===== src/rtl/lsim_gate_if.sv =====
// lsim_gate_if: signal bundle for one lsim_gate cell.
//   a       : reduction inputs, padded by the driver with the gate's identity value
//   d       : requested propagation delay in clock cycles (0 = combinational)
//   o       : gate output
//   toggles : saturating count of output changes seen at clock edges
// master drives a/d and observes o/toggles; slave is the gate side.
interface lsim_gate_if #(
    parameter int WIDTH   = 32,
    parameter int DELAY_W = 32,
    parameter int CNT_W   = 16
);
    logic [WIDTH-1:0]   a;
    logic [DELAY_W-1:0] d;
    logic               o;
    logic [CNT_W-1:0]   toggles;

    modport master (output a, d, input o, toggles);
    modport slave  (input a, d, output o, toggles);
endinterface


===== src/rtl/lsim_gate.sv =====
// lsim_gate: reduction gate primitive with a programmable clocked delay
// and an output activity counter.
//   clk   : rising-edge clock
//   rst_n : asynchronous active-low reset; clears history and counter and
//           holds the output low while asserted
//   bus   : lsim_gate_if.slave (a, d in; o, toggles out)
// OP selects AND/OR/NAND/NOR/XOR/XNOR (0..5); any other value acts as AND.
module lsim_gate #(
    parameter int WIDTH     = 32,
    parameter int OP        = 0,
    parameter int MAX_DELAY = 15,
    parameter int DELAY_W   = 32,
    parameter int CNT_W     = 16
) (
    input  logic        clk,
    input  logic        rst_n,
    lsim_gate_if.slave  bus
);
    localparam int KW = (MAX_DELAY < 1) ? 1 : $clog2(MAX_DELAY + 1);

    logic                 w_r;
    logic [KW-1:0]        w_k;
    logic [MAX_DELAY:0]   w_tap;
    logic                 w_o;
    logic [MAX_DELAY:1]   r_hist;
    logic                 r_o_prev;
    logic [CNT_W-1:0]     r_cnt;

    always_comb begin
        w_r = &bus.a;
        case (OP)
            1:       w_r = |bus.a;
            2:       w_r = ~&bus.a;
            3:       w_r = ~|bus.a;
            4:       w_r = ^bus.a;
            5:       w_r = ~^bus.a;
            default: w_r = &bus.a;
        endcase
    end

    // Delays beyond the history depth clamp to the deepest tap.
    assign w_k = (bus.d > DELAY_W'(MAX_DELAY)) ? KW'(MAX_DELAY) : bus.d[KW-1:0];

    // Tap 0 is the live reduction, tap i is the value sampled i edges ago,
    // so a delay change simply moves the read point without touching history.
    assign w_tap = {r_hist, w_r};
    assign w_o   = rst_n ? w_tap[w_k] : 1'b0;

    always_ff @(posedge clk or negedge rst_n) begin
        if (!rst_n) begin
            r_hist   <= '0;
            r_o_prev <= 1'b0;
            r_cnt    <= '0;
        end else begin
            r_hist   <= w_tap[MAX_DELAY-1:0];
            r_o_prev <= w_o;
            if ((w_o != r_o_prev) && (r_cnt != {CNT_W{1'b1}}))
                r_cnt <= r_cnt + 1'b1;
        end
    end

    assign bus.o       = w_o;
    assign bus.toggles = r_cnt;
endmodule


===== src/flat_wrapper.sv =====
// flat-port wrapper written by rule: the top's interface ports become plain ports
module lsim_gate_flat 
#(
    parameter int WIDTH     = 32,
    parameter int OP        = 0,
    parameter int MAX_DELAY = 15,
    parameter int DELAY_W   = 32,
    parameter int CNT_W     = 16
)
  (clk, rst_n, bus_a, bus_d, bus_o, bus_toggles);
  lsim_gate_if #(.WIDTH(WIDTH), .DELAY_W(DELAY_W), .CNT_W(CNT_W)) bus_i ();
  input  logic clk;
  input  logic rst_n;
  input wire logic [$bits(bus_i.a)-1:0] bus_a;
  input wire logic [$bits(bus_i.d)-1:0] bus_d;
  output wire logic [$bits(bus_i.o)-1:0] bus_o;
  output wire logic [$bits(bus_i.toggles)-1:0] bus_toggles;
  assign bus_i.a = bus_a;
  assign bus_i.d = bus_d;
  assign bus_o = bus_i.o;
  assign bus_toggles = bus_i.toggles;
  lsim_gate #(.WIDTH(WIDTH), .OP(OP), .MAX_DELAY(MAX_DELAY), .DELAY_W(DELAY_W), .CNT_W(CNT_W)) u_core (.clk(clk), .rst_n(rst_n), .bus(bus_i));
endmodule

===== config.mk =====
export PLATFORM = asap7
export DESIGN_NAME = lsim_gate_flat
export DESIGN_NICKNAME = d
export VERILOG_FILES = /design/src/rtl/lsim_gate_if.sv /design/src/rtl/lsim_gate.sv /design/src/flat_wrapper.sv
export SDC_FILE = /design/constraint.sdc
export NUM_CORES = 1
export LEC_CHECK = 0
export ABC_CLOCK_PERIOD_IN_PS = 1180
export BUFFER_PORTS_ARGS = -buffer_cell BUFx3_ASAP7_75t_R
export CAP_MARGIN = 40
export CORE_UTILIZATION = 52
export CORNER = WC
export CTS_CLUSTER_SIZE = 10
export DETAILED_ROUTE_END_ITERATION = 12
export GPL_ROUTABILITY_DRIVEN = 0
export PLACE_DENSITY = 0.86
export SLEW_MARGIN = 10
export SYNTH_ARGS = -nofsm -noshare
export SYNTH_HDL_FRONTEND = slang
export SYNTH_SLANG_ARGS = --single-unit

===== constraint.sdc =====
# times in ps, capacitances in fF
create_clock -name clk -period 1180 [get_ports clk]
set_clock_uncertainty 10 [all_clocks]
set_input_delay 59 -clock clk [delete_from_list [all_inputs] [get_ports clk]]
set_output_delay 59 -clock clk [all_outputs]
set_load 0.5 [all_outputs]

* Word-level counts from Yosys, hierarchy flattened
Cells that the tools add are included.
** Cells by class
- Add/subtract/negate cells :: 1
- Magnitude comparators :: 2
- Equality and inequality tests :: 2
- Mux-type cells :: 4
- Reductions and logical operators :: 2
** Operator list (count)
- $gt A32 B4 Y1 const B :: 1
- $reduce_and A32 Y1 :: 1
- $add A16 B1 Y16 const B :: 1
- $ne A16 B16 Y1 const B :: 1
- $lt A4 B5 Y1 const B :: 1
- $bmux W1 S4 :: 1
- $mux W4 :: 1
- $mux W1 :: 2
- $logic_and A1 B1 Y1 :: 1
- $ne A1 B1 Y1 :: 1
** Storage, ports and cells
- Bits in registers :: 32
- Output and inout port bits :: 17
- Logic and storage cells :: 14

* Depth between registers and ports, before layout
Gate-level depths: netlist of the first run.
- Depth after elaboration :: 7
- Depth in mapped cells :: 10

* Worst setup path before layout of the first run
Ideal clock, no wire load.
- Path kind :: reg2reg
- Start point :: register u_core.r_cnt[0], in the netlist u_core.bus.toggles[0]
- End point :: register u_core.r_cnt[1], in the netlist u_core.bus.toggles[1]
- Setup time :: 37.5 ps
- Data arrival time :: 610.6 ps
- Data required time :: 1132.5 ps
- Slack :: 521.9 ps
- Cell stages (with the launch flop) :: 10
- Path buffers :: 1
- Period minus slack after synthesis :: 658.1 ps
- Cells stage by stage :: DFFASRHQNx1 -> OR5x1 -> OR3x1 -> OR3x1 -> OR3x1 -> OR4x1 -> NOR3x1 -> BUFx2 -> OR3x1 -> XNOR2x1
** Between the ends
- Longest elaborated chain between the ends :: 2
- Elaborated cells between the ends (all ways) :: 3
- Those cells by class :: 1 x add/sub; 1 x eq/ne; 1 x reduce/logical
** RTL lines
- start, declared :: line lsim_gate.sv:27 : logic [CNT_W-1:0] r_cnt;
- start signal, assigned :: line lsim_gate.sv:58 : r_cnt <= r_cnt + 1'b1;
- parallel branches: the longest is 2 deep, another holds $add A16 B1 Y16
Several ways; the timed one is not identified.
A chain may end at the register's enable or synchronous reset.

* Worst setup path after layout of the first run
- Start point :: register u_core.r_cnt[0], in the netlist u_core.bus.toggles[0]
- End point :: register u_core.r_cnt[3], in the netlist u_core.bus.toggles[3]
Same word-level chain as after synthesis.

==> impl_metrics.ini, run 1 <==
[timing]
drv_slew = 0
rsz0062_at_grt = no
setup_viol = 0
relSlewSlack_pct = 45.5
min_period_ps = 704
tightestPinTransition_ps = 174
hold_violations = 0
max_freq_mhz = 1420
fin_ws_ps = 476
post-route-period-util_pct = 59.7
setup_tns_ps = 0

[synth]
ys_ff_latch = 32
synth_area_per_cell_um2 = 0.152
synth_top_area_share_pct = 49.7
synth_cells = 160
synth.area.top_cells = DFFASRHQNx1 50%, INVx1 6.3%, OR4x1 5.4%
yosysTopAreaCell = DFFASRHQNx1
synth_cell_types = 29
yosysSeqAreaShare_pct = 49.7
syn-cell-area_um2 = 24.4
ys_warn_count = 1

[critical_path]
r2r_cells = 8
crit_top_cell = OR3x1
worstSetupEndpointType = flop
reg2reg_from = u_core.bus.toggles[0]
r2r-end = u_core.bus.toggles[3]
startpoint_type = flop
cp_slowest_cell = DFFASRHQNx1
path_delay_family = simple AND/OR/NAND/NOR gates
arrival_ps = 741
crit_path_cell_trace = OR5x1 > OR3x1 > OR3x1 > OR3x1 > OR4x1 > NOR3x1 > OR5x1 > XNOR2x2
path_buf_inv = 0
critPathMaxFanout = 14
crit_path_max_incr_delay_ps = 130
path_class = reg -> reg
cp.required_ps = 1217
rrSetupSlack_ps = 476

[floorplan]
core_area_um2 = 45.9
fp.dieH_um = 8.85
start_util_pct = 53.1
pin_count = 83
die_w_um = 8.85
die-area_um2 = 78.3
rows = 25

[grt]
grt_pass1_vias = 1979
grt_use_m3_pct = 15.1
grt_max_degree = 35
use_m4_pct = 2.29
grt_util_all_layers_pct = 8.37
use_m2_pct = 17.1
grt_overflow_total = 0
grt_first_pass_wirelength_um = 827
top_usage_layer = M2

[clock_network]
cts_buffers = 5
cts_tree = built
htree_num_levels = 2
clockBufferDepth = 2
post-cts-setup-buffers = 0
cts_root_buf = BUFx2
path_clk_slew_ps = 45
clock_sinks = 32
worstSkewPairLatency_ps = 74

[drt]
viasPerCell = 6.03
wl_um = 514
wl_per_cell_um = 1.56
ant_nets = 0
drtIter0Drc = 58
drc = 0
dr_total_vias = 1985
dr.pass1.iters = 3

[place]
port_buffers = 82
placed_cell_area_um2 = 34.1
pre_cts_ws_ps = 492
dp_hpwl_um = 436

[finish]
fillCellCount = 235
nNetsFinal = 344
diodes = 0
drive_gt1_share_pct = 40.5
syn2layout_area_growth_pct = 43.1
fin_area_um2 = 34.9

[flow_run]
cap_violations = 0

[status]
status = finished, final reports clean

[power_and_ir_drop]
p_leak_nw = 332
irDropWorstVdd_uv = 380
powerDensity_nw_per_um2 = 1200
power_uw = 42.1

[hold_path]
hp-class = in -> async
worst reg2reg max path: stages (launching register included):
cell         delay, ps
DFFASRHQNx1        130
OR5x1               91
OR3x1               59
OR3x1               57
OR3x1               61
OR4x1               83
NOR3x1              82
OR5x1               69
XNOR2x2             35
metrics by stage:
stage	util, %	hold slack, ps	std cells
2_1_floorplan	-	20.8	191
3_3_place_gp	74.3	59.6	320
3_5_place_dp	74.3	61.0	320
4_1_cts	76.0	10.3	329
5_1_grt	76.0	6.73	329
6_report	76.0	9.36	329
power breakdown:
part           switching, mW  internal [mW]
Sequential          0.000782         0.0175
Clock                0.00777        0.00687
Combinational        0.00332        0.00547
Total                 0.0119         0.0299
state kept, by name, summed over array words and instances (netlist names):
name,cells
u_core.r_hist,15
u_core.r_o_prev,1
u_core.bus.toggles,16
per-layer routing:
metal	vias up	wire (µm)
M5	0	67
M2	983	164
M4	81	48
M7	-	0
M6	0	0
M1	749	-
M3	172	233
cell usage after synthesis:
cell type and count:
OA33x2 1, AO21x1 2, AO31x2 1, XNOR2x2 7, DFFASRHQNx1 32, OR4x1 13
OR3x1 12, AND4x1 5, NOR3x1 2, OAI21x1 4, AND5x1 5, OA31x2 1
OA21x2 2, TIEHIx1 1, NOR2x1 1, BUFx3 1, AO32x1 2, AOI211x1 1
OR2x2 1, AO22x1 1, OA211x2 2, NAND2x1 2, INVx1 35, AND3x1 4
AND2x2 7, OR5x1 5, BUFx2 2, AOI221x1 1, XNOR2x1 7
logic make-up (layout without fill, tap and decap cells):
kind of cell / Yosys count / in the layout / synth area share, %
compound gates: 18 / 18 / 9.92
xor+xnor: 14 / 14 / 9.62
buf+inv: 38 / 126 / 7.23
flops: 32 / 32 / 49.7
other cells: 1 / 32 / 0.179
simple gates: 57 / 57 / 23.3
layout make-up:
type                            instances  area (µm²)  share of cell area (%)
Clock buffer                            8       0.685                    1.96
Inverter                               35        1.53                    4.39
Multi-Input combinational cell         89        10.5                    30.0
Sequential cell                        32        12.1                    34.8
Tap cell                               50        1.46                    4.18
Tie cell                               32        1.40                    4.01
Timing Repair Buffer                   83        7.25                    20.8
what timing repair did:
item	4_1_cts	5_1_grt
resized for setup	0	0
hold endpoints to repair	32	0
hold buffers	1	0
worst max path at each step:
stage | start | cells past startpoint | end | slack, ps
3_3_place_gp | bus_d[18] | 10 | u_core.bus.toggles[13] | 500
5_1_grt | u_core.bus.toggles[0] | 8 | u_core.bus.toggles[3] | 466
3_5_place_dp | u_core.bus.toggles[0] | 8 | u_core.bus.toggles[3] | 492
6_report | u_core.bus.toggles[0] | 8 | u_core.bus.toggles[3] | 476
4_1_cts | u_core.bus.toggles[0] | 8 | u_core.bus.toggles[3] | 486
2_1_floorplan | u_core.bus.toggles[0] | 9 | u_core.bus.toggles[1] | 522
cells in the final DEF (no fill, tap or decap), types with 7 or more instances in the layout:
cell         netlist  routed
TIEHIx1            1      32
BUFx2              2       8
BUFx3              1      82
OR4x1             13      13
AND2x2             7       7
XNOR2x1            7       7
INVx1             35      35
OR3x1             12      12
DFFASRHQNx1       32      32
XNOR2x2            7       7
Note: power is estimated with default switching activity, not from simulation.
==> inputs of run 2 (changes only) <==
ABC_CLOCK_PERIOD_IN_PS = 720   (was 1180)
CORE_UTILIZATION = 49   (was 52)
PLACE_DENSITY = 0.82   (was 0.86)
clock period = 720 ps   (was 1180 ps; I/O delays follow)
==> run 2 against run 1 <==
Die area increased by 4.7%; sequential power grew 62%; sequential cell count did not move; cell count grew 0.91%.
==> impl_metrics.ini, run 2 (synthesized netlist as in run 1, its figures left out) <==
[finish]
largest_reg_flops = 16
diodes = 0
layout_commonest_cell = BUFx3
layout_common_cells = 82 x BUFx3, 35 x INVx1, 32 x DFFASRHQNx1, 32 x TIEHIx1, 13 x OR4x1
drive_gt1_share_pct = 41.1
syn2layout_area_growth_pct = 44.1
multiInputGateArea_um2 = 10.5
nNetsFinal = 348
fillCellCount = 265
fin_area_um2 = 35.2
seqCellArea_um2 = 12.1
stdcell_count = 332

[clock_network]
clock_sinks = 32
clockBufferDepth = 2
cts_root_buf = BUFx2
htree_num_levels = 2
worstSkewPairLatency_ps = 74
cts_buffers = 5
path_clk_slew_ps = 44
ctsResizeCount = 0
cts_tree = built

[grt]
grt_util_all_layers_pct = 8.21
grt_first_pass_wirelength_um = 832
grt_overflow_total = 0
grt_pass1_vias = 1949
grt_max_degree = 33

[critical_path]
path_class = reg -> reg
r2r_cells = 8
r2r-end = u_core.bus.toggles[13]
cp.required_ps = 755
startpoint_type = flop
endpoint = u_core.bus.toggles[13]
arrival_ps = 716
worstSetupEndpointType = flop
crit_path_start = u_core.bus.toggles[1]
rrSetupSlack_ps = 39
critPathMaxFanout = 14
reg2reg_from = u_core.bus.toggles[1]

[timing]
setup_tns_ps = 0
max_freq_mhz = 1470
relSlewSlack_pct = 35.1
tightestPinTransition_ps = 208
min_period_ps = 681
fin_hold_ws_ps = 9.36
hold_violations = 0
post-route-period-util_pct = 94.6
rsz0062_at_grt = no
drv_slew = 0
setup_viol = 0

[flow_run]
cap_violations = 0

[drt]
m2Wirelength_um = 161
dr_wl_m4_um = 79
wl_um = 521
dr_total_vias = 1975
wl_per_cell_um = 1.57
drc = 0
dr.pass1.iters = 2
drtIter0Drc = 17
ant_nets = 0
route.m3.wl_um = 230
viasPerCell = 5.95

[floorplan]
die-area_um2 = 82.0
rows = 25
start_util_pct = 51.5
pin_count = 83
die_w_um = 9.06
fp.dieH_um = 9.06
core_area_um2 = 47.4

[power_and_ir_drop]
p_leak_nw = 338
irDropWorstVdd_uv = 569
power_uw = 68.6
powerDensity_nw_per_um2 = 1950

[place]
port_buffers = 82
dp_hpwl_um = 441
numPlacedInstances = 322
placed_cell_area_um2 = 34.3

[status]
status = finished, final reports clean

[hold_path]
hp-class = in -> reg
-- run 2: worst min-delay path by stage --
| stage | cells past startpoint | slack (ps) | from | endpoint |
|---|---|---|---|---|
| after detailed placement | 1 | 62 | u_core.r_hist[3] | u_core.r_hist[4] |
| after global routing | 4 | 5 | rst_n | u_core.r_o_prev |
| after global placement | 1 | 60 | u_core.r_hist[4] | u_core.r_hist[5] |
| after floorplan | 0 | -2 | rst_n | u_core.bus.toggles[0] |
| after CTS | 4 | 7 | rst_n | u_core.r_o_prev |
| final | 4 | 9 | rst_n | u_core.r_o_prev |
-- run 2: layer usage --
metal / part of all wire, % / track usage, % / up-vias
M1: - / - / 761
M2: 31 / 17.0 / 1007
M3: 44 / 14.8 / 158
M4: 15 / 4.50 / 49
M5: 9.6 / 4.49 / 0
M6: 0 / 0 / 0
M7: 0 / 0 / -
-- run 2: critical path, stage by stage (launching register included) --
cell,delay (ps)
DFFASRHQNx1,119
OR5x1,81
OR3x1,57
OR3x1,57
OR3x1,61
OR4x1,82
NOR3x1,80
OR5x1,66
XNOR2x2,36
-- run 2: timing repair --
action,4_1_cts,5_1_grt
setup buffers,0,0
endpoints found under the hold margin,1,0
hold buffers,3,0
-- run 2: layout make-up --
class / instances / share of cell area (%)
flip-flops and latches: 32 / 34.5
clock buffers: 7 / 1.82
tie cells: 32 / 3.98
inverters: 35 / 4.36
multi-input cells: 89 / 29.7
repair buffers: 87 / 21.4
well taps: 50 / 4.15
-- run 2: per-stage QoR --
step,utilization (%),setup slack [ps]
2_1_floorplan,-,61.9
6_report,74.2,39.0
4_1_cts,74.2,41.1
3_3_place_gp,72.4,60.3
3_5_place_dp,72.4,49.0
5_1_grt,74.2,20.4
-- run 2: power breakdown --
group	internal (mW)	switching, mW	total, mW
logic	0.00909	0.00557	0.0149
clock network	0.0111	0.0126	0.0237
registers	0.0287	0.00111	0.0299
total	0.0489	0.0193	0.0686
==> inputs of run 3 (changes only) <==
ABC_CLOCK_PERIOD_IN_PS = 790   (was 720)
CORE_UTILIZATION = 52   (was 49)
PLACE_DENSITY = 0.86   (was 0.82)
clock period = 790 ps   (was 720 ps; I/O delays follow)
==> run 3 against run 2 <==
Via count increased by 2.7%; setup slack better by 47 ps; register-to-register slack improved by 47 ps; critical path depth unchanged; cell count up 0.30%.
==> impl_metrics.ini, run 3 (synthesized netlist as in run 1, its figures left out) <==
[status]
status = finished, final reports clean

[power_and_ir_drop]
powerDensity_nw_per_um2 = 1820
p_int_uw = 44.5
p_leak_nw = 339
p_switching_uw = 19.2
p_clk_share_pct = 36.3
power_frac_seq_pct = 42.6
netSwitchingFraction_pct = 30.0
irDropWorstVdd_uv = 624
power_uw = 64.1
share_comb_of_total_power_pct = 21.0

[drt]
route.m3.wl_um = 228
drc = 0
ant_nets = 0
drtIter0Drc = 16
m2Wirelength_um = 152
dr_wl_m4_um = 56
dr_total_vias = 2028
dr.pass1.iters = 2
wl_um = 509
wl_per_cell_um = 1.53
viasPerCell = 6.09

[critical_path]
arrival_ps = 746
rrSetupSlack_ps = 86
worstSetupEndpointType = flop
path_class = reg -> reg
startpoint_type = flop
cp.required_ps = 832
critPathMaxFanout = 14

[timing]
hold_violations = 0
post-route-period-util_pct = 89.1
setup_tns_ps = 0
relSlewSlack_pct = 34.4
tightestPinTransition_ps = 210
rsz0062_at_grt = no
min_period_ps = 704
fin_hold_ws_ps = 5.97
drv_slew = 0
setup_viol = 0
max_freq_mhz = 1420

[floorplan]
fp.dieH_um = 8.85
die-area_um2 = 78.3
pin_count = 83
rows = 25
core_area_um2 = 45.9
die_w_um = 8.85
start_util_pct = 53.1

[finish]
layout_common_cells = 82 x BUFx3, 35 x INVx1, 32 x DFFASRHQNx1, 32 x TIEHIx1, 13 x OR4x1
stdcell_count = 333
syn2layout_area_growth_pct = 44.5
largest_reg_flops = 16
drive_gt1_share_pct = 41.3
diodes = 0
layout_commonest_cell = BUFx3
nNetsFinal = 348

[grt]
grt_pass1_vias = 1987
use_m2_pct = 16.9
grt_first_pass_wirelength_um = 843
grt_use_m3_pct = 15.6
grt_max_degree = 33
grt_util_all_layers_pct = 8.42
top_usage_layer = M2
use_m4_pct = 2.93
grt_overflow_total = 0

[place]
numPlacedInstances = 320
port_buffers = 82
dp_hpwl_um = 423

[clock_network]
post-cts-setup-buffers = 0
htree_num_levels = 2
cts_buffers = 5
ctsResizeCount = 0
cts_root_buf = BUFx2
worstSkewPairLatency_ps = 78
cts_tree = built
path_clk_slew_ps = 50
clock_sinks = 32
clockBufferDepth = 2

[flow_run]
cap_violations = 0

[hold_path]
hp-class = in -> reg
run 3: cell count changes in the layout (fill, tap and decap cells not counted):
| cell | delta |
|---|---|
| BUFx2 | -1 |
| INVx4 | +1 |
| INVx3 | +1 |
run 3: power by group through the flow:
| stage | logic, mW | registers [mW] | clock network (mW) |
|---|---|---|---|
| after global routing | 0.0142 | 0.0274 | 0.0249 |
| after global placement | 0.0132 | 0.0281 | 0 |
| final | 0.0135 | 0.0273 | 0.0233 |
| after CTS | 0.0135 | 0.0273 | 0.0238 |
| after floorplan | 0.00467 | 0.0279 | 0 |
| after detailed placement | 0.0133 | 0.0281 | 0 |
run 3: worst paths after layout:
kind / startpoint / cells after the start / to
worst max-delay path: u_core.bus.toggles[0] / 8 / u_core.bus.toggles[3]
worst min-delay path: bus_d[3] / 4 / u_core.r_o_prev
worst max register to register: u_core.bus.toggles[0] / 8 / u_core.bus.toggles[3]
worst min register to register: u_core.r_hist[9] / 1 / u_core.r_hist[10]
max in group asynchronous: rst_n / 3 / u_core.r_hist[15]
min in group asynchronous: rst_n / 3 / u_core.r_hist[7]
run 3: routing by layer:
layer | vias to the layer above | share of wire, %
M1 | 758 | -
M2 | 1025 | 30
M3 | 163 | 45
M4 | 82 | 11
M5 | 0 | 14
M6 | 0 | 0
M7 | - | 0
run 3: layout make-up:
class | count | area (µm²)
clock buffers | 6 | 0.569
clock inverters | 2 | 0.160
fillers | 228 | 10.7
inverters | 35 | 1.53
multi-input cells | 89 | 10.5
flip-flops and latches | 32 | 12.1
well taps | 50 | 1.46
tie cells | 32 | 1.40
repair buffers | 87 | 7.54
run 3: through the flow:
step / util (%) / setup slack (ps) / instance area [µm²]
final: 76.7 / 85.9 / 35.2
after global routing: 76.7 / 67.8 / 35.2
after CTS: 76.7 / 90.9 / 35.2
after detailed placement: 74.3 / 99.6 / 34.1
after global placement: 74.3 / 115 / 34.1
after floorplan: - / 132 / 25.7
run 3: timing repair:
| action | CTS | global route |
|---|---|---|
| hold buffers | 5 | 0 |
| endpoints found under the setup margin | 0 | 0 |
| hold endpoints to repair | 33 | 0 |
run 3: worst max-delay path, stage by stage (launching register included):
cell	delay, ps
DFFASRHQNx1	133
OR5x1	92
OR3x1	60
OR3x1	57
OR3x1	59
OR4x1	82
NOR3x1	81
OR5x1	66
XNOR2x2	35
